<file path="src/rtl/serial_nibble_rx_pkg.sv">
// Shared definitions for the serial frame receiver.
//   state_t        : receiver FSM encoding (IDLE/DATA/STOP/BREAK)
//   DEFAULT_DATA_W : default number of data bits per frame
//   DEFAULT_CNT_W  : default bit-counter width
package serial_nibble_rx_pkg;

    localparam int unsigned DEFAULT_DATA_W = 4;
    localparam int unsigned DEFAULT_CNT_W  = 2;

    typedef enum logic [1:0] {
        ST_IDLE  = 2'd0,
        ST_DATA  = 2'd1,
        ST_STOP  = 2'd2,
        ST_BREAK = 2'd3
    } state_t;

endpackage : serial_nibble_rx_pkg

</file>
<file path="src/rtl/serial_nibble_rx.sv">
// Serial frame receiver: start bit, DATA_W data bits LSB-first, stop bit.
// One line bit is sampled per EN strobe.
// Ports:
//   CLK   : rising-edge clock
//   RST   : asynchronous reset, active-high
//   EN    : bit strobe, SIN sampled only when EN=1
//   SIN   : serial line, idle high
//   ACK   : consumer accepts DOUT (ignored while VALID=0)
//   DOUT  : last good received word, held until overwritten
//   VALID : DOUT holds an unconsumed word
//   FERR  : one-cycle pulse, stop bit sampled low
//   OVR   : sticky, a good frame overwrote an unconsumed word
//   BUSY  : combinational, high whenever the receiver is not idle
module serial_nibble_rx
    import serial_nibble_rx_pkg::*;
#(
    parameter int unsigned DATA_W = DEFAULT_DATA_W,
    parameter int unsigned CNT_W  = DEFAULT_CNT_W
) (
    input  logic              CLK,
    input  logic              RST,
    input  logic              EN,
    input  logic              SIN,
    input  logic              ACK,
    output logic [DATA_W-1:0] DOUT,
    output logic              VALID,
    output logic              FERR,
    output logic              OVR,
    output logic              BUSY
);

    state_t             state, state_d;
    logic [DATA_W-1:0]  sh, sh_d;
    logic [CNT_W-1:0]   cnt, cnt_d;
    logic [DATA_W-1:0]  dout_d;
    logic               valid_d;
    logic               ferr_d;
    logic               ovr_d;

    // State and datapath registers
    always_ff @(posedge CLK or posedge RST) begin
        if (RST) begin
            state <= ST_IDLE;
            sh    <= '0;
            cnt   <= '0;
            DOUT  <= '0;
            VALID <= 1'b0;
            FERR  <= 1'b0;
            OVR   <= 1'b0;
        end else begin
            state <= state_d;
            sh    <= sh_d;
            cnt   <= cnt_d;
            DOUT  <= dout_d;
            VALID <= valid_d;
            FERR  <= ferr_d;
            OVR   <= ovr_d;
        end
    end

    // Next-state, shift/count and consumer-handshake logic
    always_comb begin
        state_d = state;
        sh_d    = sh;
        cnt_d   = cnt;
        dout_d  = DOUT;
        valid_d = VALID;
        ferr_d  = 1'b0;
        ovr_d   = OVR;

        // Consumer takes the word; a good stop bit below may reload VALID.
        if (VALID && ACK) begin
            valid_d = 1'b0;
            ovr_d   = 1'b0;
        end

        case (state)
            ST_IDLE: begin
                if (EN && !SIN) begin
                    state_d = ST_DATA;
                    cnt_d   = '0;
                end
            end
            ST_DATA: begin
                if (EN) begin
                    // First bit received ends up at the LSB after DATA_W shifts.
                    sh_d  = {SIN, sh[DATA_W-1:1]};
                    cnt_d = cnt + CNT_W'(1);
                    if (cnt == CNT_W'(DATA_W - 1)) begin
                        state_d = ST_STOP;
                    end
                end
            end
            ST_STOP: begin
                if (EN) begin
                    if (SIN) begin
                        dout_d  = sh;
                        valid_d = 1'b1;
                        // Overrun only if the old word was not accepted this cycle.
                        if (VALID && !ACK) begin
                            ovr_d = 1'b1;
                        end
                        state_d = ST_IDLE;
                    end else begin
                        ferr_d  = 1'b1;
                        state_d = ST_BREAK;
                    end
                end
            end
            ST_BREAK: begin
                // Wait for the line to return high before hunting for a start bit.
                if (EN && SIN) begin
                    state_d = ST_IDLE;
                end
            end
            default: begin
                state_d = ST_IDLE;
            end
        endcase
    end

    assign BUSY = (state != ST_IDLE);

endmodule : serial_nibble_rx

</file>
<file path="config.mk">
export PLATFORM = ihp-sg13g2
export DESIGN_NAME = serial_nibble_rx
export DESIGN_NICKNAME = d
export VERILOG_FILES = /design/src/rtl/serial_nibble_rx_pkg.sv /design/src/rtl/serial_nibble_rx.sv
export SDC_FILE = /design/constraint.sdc
export NUM_CORES = 1
export LEC_CHECK = 0
export ABC_CLOCK_PERIOD_IN_PS = 900
export BUFFER_PORTS_ARGS = -buffer_cell sg13g2_buf_4
export CORE_AREA = 25 25 88 91
export CTS_BUF_LIST = sg13g2_buf_8
export DETAILED_ROUTE_END_ITERATION = 8
export DIE_AREA = 0 0 113 116
export MAX_ROUTING_LAYER = Metal4
export PLACE_DENSITY = 0.52
export SYNTH_ARGS = -nofsm -noshare
export SYNTH_HDL_FRONTEND = slang
export SYNTH_SLANG_ARGS = --single-unit
</file>
<file path="constraint.sdc">
create_clock -name CLK -period 0.9 [get_ports CLK]
set_input_delay 0.135 -clock CLK [delete_from_list [all_inputs] [get_ports CLK]]
set_output_delay 0.135 -clock CLK [all_outputs]
set_load 0.02 [all_outputs]
</file>
<file path="ihp-sg13g2_excerpts/config.mk">
# From ihp-sg13g2/config.mk (excerpt)
# A value set with ?= is a default, which the design's own settings replace.
export DONT_USE_CELLS += \
sg13g2_lgcp_1 \
sg13g2_sighold \
sg13g2_slgcp_1 \
sg13g2_dfrbp_2
export MIN_ROUTING_LAYER    ?= Metal2
export MAX_ROUTING_LAYER    ?= Metal5
</file>
<file path="ihp-sg13g2_excerpts/tech.lef">
# From ihp-sg13g2/lef/sg13g2_tech.lef (excerpt)
LAYER Metal2
  TYPE ROUTING ;
  DIRECTION VERTICAL ;
  PITCH 0.48 ;
  WIDTH 0.20 ;
END Metal2
LAYER Metal3
  TYPE ROUTING ;
  DIRECTION HORIZONTAL ;
  PITCH 0.42 ;
  WIDTH 0.20 ;
END Metal3
LAYER Metal4
  TYPE ROUTING ;
  DIRECTION VERTICAL ;
  PITCH 0.48 ;
  WIDTH 0.20 ;
END Metal4
LAYER Metal5
  TYPE ROUTING ;
  DIRECTION HORIZONTAL ;
  PITCH 0.42 ;
  WIDTH 0.20 ;
END Metal5
# From ihp-sg13g2/lef/sg13g2_stdcell.lef (excerpt)
SITE CoreSite
  CLASS CORE ;
  SIZE 0.48 BY 3.78 ;
END CoreSite
</file>
<file path="ihp-sg13g2_excerpts/setRC.tcl">
# From ihp-sg13g2/setRC.tcl (excerpt)
# Resistance in kohm and capacitance in pF, per um of wire. Final timing uses extracted values instead.
set_layer_rc -layer Metal2 -resistance 2.53519E-03 -capacitance 1.69121E-04
set_layer_rc -layer Metal3 -resistance 1.54329E-03 -capacitance 1.82832E-04
set_layer_rc -layer Metal4 -resistance 6.31424E-04 -capacitance 1.66454E-04
set_layer_rc -layer Metal5 -resistance 6.84051E-04 -capacitance 8.57431E-05
set_wire_rc -signal -resistance 2.07259E-03 -capacitance 1.73072E-04
set_wire_rc -clock -resistance 2.48603E-03 -capacitance 1.44812E-04
</file>
<file path="ihp-sg13g2_excerpts/cells.lib">
/* Excerpt of the cell library that the flow read, with its values unchanged. It holds, for a
   selection of cell families, the type with the most instances after synthesis of the first run. It
   also covers part of the worst setup path after layout of the first run. Some of that path's arcs
   have their delay table, with only the index points near the path's slews and loads. Where several
   tables fit an arc's edges, the slowest sets its delay; tables that set no delay on this path are
   left out. Further tables are examples, with their first few index points only. Other cells,
   attributes and tables are omitted. */
/* ihp-sg13g2/lib/sg13g2_stdcell_typ_1p20V_25C.lib */
library (sg13g2_stdcell_typ_1p20V_25C) {
  delay_model : table_lookup;
  capacitive_load_unit (1,pf);
  leakage_power_unit : "1pW";
  time_unit : "1ns";
  voltage_unit : "1V";
  input_threshold_pct_fall : 50;
  input_threshold_pct_rise : 50;
  nom_temperature : 25;
  nom_voltage : 1.2;
  output_threshold_pct_fall : 50;
  output_threshold_pct_rise : 50;
  slew_lower_threshold_pct_fall : 20;
  slew_lower_threshold_pct_rise : 20;
  slew_upper_threshold_pct_fall : 80;
  slew_upper_threshold_pct_rise : 80;
  operating_conditions (sg13g2_stdcell_typ_1p20V_25C) {
    process : 1;
    temperature : 25;
    voltage : 1.2;
  }
  lu_table_template (TIMING_DELAY_7x7ds1) {
    variable_1 : input_net_transition;
    variable_2 : total_output_net_capacitance;
  }
  power_lut_template (passive_POWER_7x1ds1) {
    variable_1 : input_transition_time;
  }
  cell (sg13g2_and2_1) {
    area : 9.072;
    pin (X) {
      direction : "output";
      function : "(A*B)";
      timing () {
        related_pin : "A";
        timing_sense : positive_unate;
        timing_type : combinational;
        cell_rise (TIMING_DELAY_7x7ds1) {
          index_1 ("0.0186, 0.0966, 0.174");
          index_2 ("0.001, 0.0234, 0.039");
          values ( \
            "0.0662975, 0.135082, 0.178785", \
            "0.0984872, 0.168245, 0.211872", \
            "0.119611, 0.190195, 0.234048" \
          );
        }
      }
    }
    pin (A) {
      direction : "input";
      capacitance : 0.00254256;
    }
    pin (B) {
      direction : "input";
      capacitance : 0.00253612;
    }
  }
  cell (sg13g2_dfrbpq_1) {
    area : 48.9888;
    cell_leakage_power : 510.516;
    pin (Q) {
      direction : "output";
      function : "IQ";
      timing () {
        related_pin : "CLK";
        timing_sense : non_unate;
        timing_type : rising_edge;
        cell_rise (TIMING_DELAY_7x7ds1) {
          index_1 ("0.0186, 0.0966, 0.174");
          index_2 ("0.001, 0.0234, 0.039");
          values ( \
            "0.156312, 0.221556, 0.264872", \
            "0.193883, 0.259702, 0.303134", \
            "0.219552, 0.28525, 0.328671" \
          );
        }
      }
    }
    pin (CLK) {
      direction : "input";
      capacitance : 0.00276968;
      internal_power () {
        rise_power (passive_POWER_7x1ds1) {
          index_1 ("0.0186, 0.0966");
          values ( \
            "0.0110468, 0.0106605" \
          );
        }
      }
    }
    pin (D) {
      direction : "input";
      capacitance : 0.00141962;
    }
    pin (RESET_B) {
      direction : "input";
      capacitance : 0.00508666;
    }
    ff (IQ,IQN) {
      clear : "RESET_B'";
      clocked_on : "CLK";
      next_state : "D";
    }
  }
  cell (sg13g2_inv_1) {
    area : 5.4432;
    cell_leakage_power : 63.0032;
    pin (Y) {
      direction : "output";
      function : "!(A)";
    }
    pin (A) {
      direction : "input";
      capacitance : 0.00286745;
    }
  }
  cell (sg13g2_mux2_1) {
    area : 18.144;
    cell_leakage_power : 246.339;
    pin (X) {
      direction : "output";
      function : "(!S*A0)+(S*A1)";
      timing () {
        related_pin : "S";
        timing_sense : negative_unate;
        timing_type : combinational;
        when : "(A0 * !A1)";
        cell_fall (TIMING_DELAY_7x7ds1) {
          index_1 ("0.0966, 0.174");
          index_2 ("0.001, 0.0234, 0.039");
          values ( \
            "0.171992, 0.237997, 0.274246", \
            "0.193266, 0.259153, 0.295551" \
          );
        }
      }
    }
    pin (A0) {
      direction : "input";
      capacitance : 0.00278055;
    }
    pin (A1) {
      direction : "input";
      capacitance : 0.00288461;
    }
    pin (S) {
      direction : "input";
      capacitance : 0.00505031;
    }
  }
  cell (sg13g2_nand2b_1) {
    area : 9.072;
    cell_leakage_power : 128.618;
    pin (Y) {
      direction : "output";
      function : "!(!A_N*B)";
    }
    pin (A_N) {
      direction : "input";
      capacitance : 0.00224218;
    }
    pin (B) {
      direction : "input";
      capacitance : 0.00302537;
    }
  }
  cell (sg13g2_o21ai_1) {
    area : 9.072;
    cell_leakage_power : 126.64;
    pin (Y) {
      direction : "output";
      function : "!((A1+A2)*B1)";
    }
    pin (A1) {
      direction : "input";
      capacitance : 0.00337155;
    }
    pin (A2) {
      direction : "input";
      capacitance : 0.0033406;
    }
    pin (B1) {
      direction : "input";
      capacitance : 0.00320963;
    }
  }
}
</file>
The excerpt's cells in the synthesized netlist of the first run
Cells by type
  dfrbpq_1: count 15, total area 734.8 um^2
  mux2_1: count 7, total area 127.0 um^2
  nand2b_1: count 4, total area 36.3 um^2
  o21ai_1: count 4, total area 36.3 um^2
  inv_1: count 4, total area 21.8 um^2
  and2_1: count 2, total area 18.1 um^2
  types not in the excerpt (13): count 16, total area 192.3 um^2
  all cells: count 52, total area 1166.6 um^2

Cell delays on the worst setup path of the routed design of the first run
Loads are pin plus wire capacitance. Wire resistance can move a delay away from a plain table lookup.
Launch
  path type: register -> register
  clock arrival at the launching flip-flop: 0.1343 ns
Arc by arc
  dfrbpq_1: timing arc CLK->Q, edge in and out rise->rise, wire delay to the input 0.0000 ns, slew at the input 0.0216 ns, output load 0.0203 pF, cell delay 0.2139 ns, output arrival 0.3482 ns
  and2_1: timing arc A->X, edge in and out rise->rise, wire delay to the input 0.0001 ns, slew at the input 0.0897 ns, output load 0.0062 pF, cell delay 0.1119 ns, output arrival 0.4601 ns
  and2_1: timing arc A->X, edge in and out rise->rise, wire delay to the input 0.0000 ns, slew at the input 0.0394 ns, output load 0.0330 pF, cell delay 0.1707 ns, output arrival 0.6308 ns
  mux2_1: timing arc S->X, edge in and out rise->fall, wire delay to the input 0.0003 ns, slew at the input 0.1412 ns, output load 0.0024 pF, cell delay 0.1885 ns, output arrival 0.8196 ns
At the end point
  arrival time: 0.8197 ns
  required time: 0.9188 ns
  path slack: 0.0992 ns

==> metrics, run 1 <==
outcome=finished, final reports clean; critical path's most frequent cell=and2_1; DR vias=408; Final Instance Area=0.00147 mm^2; I/O pin count=13; die area=between 0.01 and 0.015 mm^2; Finished Layout Cells=73; worst clock skew=0.00135 ns; unrepaired setup endpoints after global routing=false; hold slack=0.154 ns; ANT nets after route=0; Static Leakage=167 nW; Final #Nets=79; Post-CTS Setup Bufs=0; reg2reg end=DOUT[3]; R2R Path Start=state[1]; worst rel slew slack=94.4%; share of the synthesized area in the top cell type=63.0%; drt pass-1 iters=4; WL Metal4=0 um; kind of critical path=reg2reg; Period minus WS final=roughly 0.80 ns; top post-synthesis cells by area=dfrbpq_1 63%, mux2_1 11%, nand2b_1 3.1%; post-synthesis xor/xnor area fraction=0%; crit-path max cell delay=0.21 ns; row cnt=17; via/cell ratio=5.59; CTS root buf=buf_8; max-fanout violation count=0; Worst Hold End=OVR; setup TNS=0 ns; die height=~120 um; Iteration-0 DRC Markers=23; Reg2Reg Depth=3; gr usage total=3.02%; cts repair resizes=0; IO Port Bufs=12; total core area=0.00401 mm^2; DP HPWL=approximately 1400 um; Design Power=roughly 2.6 mW; post-DR wirelength/cell=24.5 um; flops & latches, synth=15; GPL Wtd Cong=0.602; Synthesis Warnings=1; syn_area_per_cell=22.4 um^2; worst-path cell chain=and2_1 > and2_1 > mux2_1; mux share of post-synthesis cell area=12.6%; CTS HTree Levels=2; hold buffer count at CTS=0; final hold violations=0; Final Slew Violations=0; Synth area leader=dfrbpq_1; most frequent cells in the layout=15 x dfrbpq_1, 12 x buf_4, 7 x mux2_1; Metal2 Wirelength=957 um; Placed Cells=67; Post-Route Utilization=36.7%; Crit Path Max Fanout=5; hold depth=2; commonest non-fill, non-tap cell in the layout=dfrbpq_1; antenna violations before repair=0; clock sinks=15; Worst Hold Class=in2reg; critical path data arrival time=approximately 0.82 ns; Clk pin slew, worst setup/hold paths=0.02 ns; clock latency on the worst-skew pair=0.14 ns; final setup fails=0; width of the die=113 um; well tap count=0; Post-Syn Area=0.00117 mm^2; pwr dens=1750 mW/mm^2; Crit. End Element=flop; Residual DRC=0; Final Cycle Share=89.0%; n_diodes=0; f_max=~1.2 GHz; clk buf depth=2; largest net degree at the start of global routing=9; crit path launch type=flop; CP max stage cell=dfrbpq_1; number of max-cap violations=0; register area share after synthesis=63.0%; Synth Instances=52; Area Growth Syn to Fin=26.1%; maximum VDD drop=about 4.2 mV; first-pass GRT wire length=2890 um; Placed Area=0.00135 mm^2; setup slack after layout=0.0991 ns; Routed WL=1790 um; Metal3 wire len=roughly 830 um; layout cell share with drive strength beyond 1=30.1%; Yosys cell types=19; Synthesized Nets=57; pre-CTS WS=0.101 ns; largest family of logic cells by synthesized area=simple AND/OR/NAND/NOR gates; Worst-Margin Slew=roughly 0.14 ns; number of global-route vias before repair=466; CTS Buf Count=5; CTS tree=done; total gr overflow=0; Critical Path RT=0.92 ns; hold_sp=ACK; Starting Density=29.1%; R2R setup slack=0.1 ns; post-synthesis simple-gate area fraction=13.4%; area fraction in compound gates after synthesis=7.15%
==> critical path: cells and delay by family (launching register included) <==
kind | cells | cell delay [ns]
simple gates | 2 | 0.28
flops | 1 | 0.21
mux | 1 | 0.19
==> cells in the mapped netlist, drive strengths merged <==
cell type and count:
a21o 1, a21oi 1, a221oi 1, a22oi 1
and2 2, and4 1, buf 1, dfrbpq 15
inv 4, mux2 8, nand2 3, nand2b 4
nand3 1, nor2b 4, nor3 1, o21ai 4
==> area by class of cell <==
class / instances / area [um^2]
Clock buffer: 5 / 118
Clock inverter: 1 / 5.44
Fill cell: 263 / 2540
Inverter: 4 / 21.8
Multi-Input combinational cell: 32 / 386
Sequential cell: 15 / 735
Timing Repair Buffer: 16 / 205
==> cells by family after synthesis <==
| group | after synthesis |
|---|---|
| buffers and inverters | 5 |
| and+or+nand+nor | 16 |
| AOI/OAI and AO/OA | 8 |
| DFF | 15 |
| muxes | 8 |
==> report_power, final <==
| part | switching, mW | internal (mW) |
|---|---|---|
| clock | 0.180 | 0.411 |
| sequential | 0.133 | 1.29 |
| combinational | 0.234 | 0.328 |
==> registers in the layout, indices dropped and copies added (netlist names) <==
name,count
state,2
VALID,1
cnt,2
OVR,1
sh,4
FERR,1
DOUT,4
==> per-layer routing <==
layer / vias up / GRT usage [%] / part of all wire (%)
Metal4: 0 / 0 / 0
Metal5: - / - / 0
Metal2: 176 / 4.85 / 53
Metal3: 0 / 3.98 / 47
Metal1: 232 / - / -
==> how the worst max path moves through the flow <==
stage | startpoint | to | slack [ns] | depth (start not counted)
2_1_floorplan | state[1] | DOUT[0] | 0.15 | 4
3_3_place_gp | SIN | DOUT[3] | 0.11 | 4
3_5_place_dp | SIN | DOUT[3] | 0.10 | 4
4_1_cts | state[1] | DOUT[3] | 0.1 | 3
5_1_grt | state[1] | DOUT[1] | 0.05 | 3
6_report | state[1] | DOUT[3] | 0.1 | 3
(Power assumes the default switching activity.)
==> run 2, diff against run 1 <==
--- a/config.mk
+++ b/config.mk
@@ -5,7 +5,7 @@
 export SDC_FILE = /design/constraint.sdc
 export NUM_CORES = 1
 export LEC_CHECK = 0
-export ABC_CLOCK_PERIOD_IN_PS = 900
+export ABC_CLOCK_PERIOD_IN_PS = 820
 export BUFFER_PORTS_ARGS = -buffer_cell sg13g2_buf_4
 export CORE_AREA = 25 25 88 91
 export CTS_BUF_LIST = sg13g2_buf_8
==> constraint.sdc (replaced) <==
create_clock -name CLK -period 0.82 [get_ports CLK]
set_input_delay 0.123 -clock CLK [delete_from_list [all_inputs] [get_ports CLK]]
set_output_delay 0.123 -clock CLK [all_outputs]
set_load 0.02 [all_outputs]
==> run 2 against run 1 <==
Cell area up 0.25%. First-iteration DRC count down 13%. Combinational power up 10%. Core utilization up 0.090 points. Non-clock buffer count unchanged. Sequential power up 9.8%. Power up 10%. Critical path type unchanged. Cell count unchanged. Register-to-register slack worse by 0.03 ns. Critical path depth unchanged. Highest routed layer unchanged. Worst hold slack worse by 0.010 ns.
==> metrics, run 2 (same netlist as run 1, synthesis figures left out) <==
post-DR wirelength/cell=24.6 um; number of global-route vias before repair=482; CTS tree=done; Worst-Margin Slew=0.182 ns; pre-CTS WS=between 0.03 and 0.04 ns; commonest non-fill, non-tap cell in the layout=dfrbpq_1; Crit Path Max Fanout=5; Starting Density=29.1%; CTS root buf=buf_8; unrepaired setup endpoints after global routing=false; number of max-cap violations=0; worst clock skew=0.00149 ns; Regs by FF count=DOUT: 4 flops, sh: 4 flops; Residual DRC=0; outcome=finished, final reports clean; Final #Nets=79; die height=116 um; Placed Area=roughly 0.0013 mm^2; GPL Wtd Cong=0.601; antenna violations before repair=0; Static Leakage=168 nW; setup slack after layout=0.0680 ns; kind of critical path=reg2reg; pwr dens=1920 mW/mm^2; critical path data arrival time=0.77 ns; Final Slew Violations=0; ANT nets after route=0; width of the die=113 um; Routed WL=1800 um; drt pass-1 iters=4; most frequent cells in the layout=15 x dfrbpq_1, 12 x buf_4, 7 x mux2_1; die area=0.0131 mm^2; final setup fails=0; total gr overflow=0; n_diodes=0; crit path launch type=flop; total core area=0.00401 mm^2; Period minus WS final=0.752 ns; clock latency on the worst-skew pair=0.14 ns; Worst Hold Class=in2reg; gr usage total=3.10%; max-fanout violation count=0; Placed Cells=67; clk buf depth=2; Iteration-0 DRC Markers=20; final hold violations=0; DR vias=around 420; CTS HTree Levels=2; I/O pin count=13; DP HPWL=1440 um; IO Port Bufs=12; Finished Layout Cells=73; Post-CTS Setup Bufs=0; worst rel slew slack=92.7%; well tap count=0; f_max=1.33 GHz; setup TNS=0 ns; largest net degree at the start of global routing=8; CTS Buf Count=5; row cnt=17; Critical Path RT=approximately 0.84 ns; Crit. End Element=flop; Final Instance Area=around 0.0015 mm^2; Clk pin slew, worst setup/hold paths=0.02 ns; via/cell ratio=a little under 6; first-pass GRT wire length=2930 um; Final Cycle Share=91.7%; maximum VDD drop=roughly 8.4 mV; Area Growth Syn to Fin=26.4%; clock sinks=15; layout cell share with drive strength beyond 1=32.9%
==> run 2: cell count changes in the layout (fill, tap and decap cells not counted) <==
cell	delta
buf_1	-1
and2_1	-1
buf_2	+1
and2_2	+1
==> run 2: timing repair <==
| action | CTS | global route |
|---|---|---|
| endpoints found under the hold margin | 0 | 0 |
| hold buffers | 0 | 0 |
| resized for setup | 0 | 1 |
| setup endpoints to repair | 0 | 4 |
==> run 2: path summary, 6_finish.rpt <==
kind | startpoint | to | slack, ns | cells after the start
setup reg to reg | state[1] | DOUT[3] | 0.07 | 3
setup / recovery | state[1] | DOUT[3] | 0.07 | 3
min in group asynchronous | RST | sh[3] | 0.33 | 2
max in group asynchronous | RST | FERR | 0.33 | 3
hold / removal | ACK | OVR | 0.14 | 2
hold reg to reg | OVR | OVR | 0.30 | 2
==> run 2: report_power, final <==
part | switching (mW) | internal [mW]
registers | 0.150 | 1.42
clock network | 0.199 | 0.451
logic | 0.259 | 0.362
==> run 2: stage by stage <==
step	hold slack [ns]	util [%]	total power, mW
after detailed placement	0.287	33.7	2.21
final	0.144	36.8	2.84
after global routing	0.137	36.8	2.99
after CTS	0.142	36.7	2.87
after floorplan	0.202	-	1.93
after global placement	0.281	33.7	2.21
==> run 2: per-layer routing <==
metal	wire, um	share of wire (%)	GRT usage, %	vias to the layer above
Metal5	0	0	-	-
Metal3	879	49	3.95	0
Metal4	0	0	0	0
Metal1	-	-	-	233
Metal2	920	51	5.13	191
==> run 2: cell type report <==
type                       instances  area [um^2]
sequential                        15          735
clock inverter                     1         5.44
timing repair buffer              16          207
fill                             253         2530
clock buffer                       5          118
multi-input combinational         32          388
inverter                           4         21.8
==> run 2: worst max-delay path: stages (launching register included) <==
cell and delay, ns:
dfrbpq_1 0.22, and2_1 0.11, and2_2 0.14, mux2_1 0.17
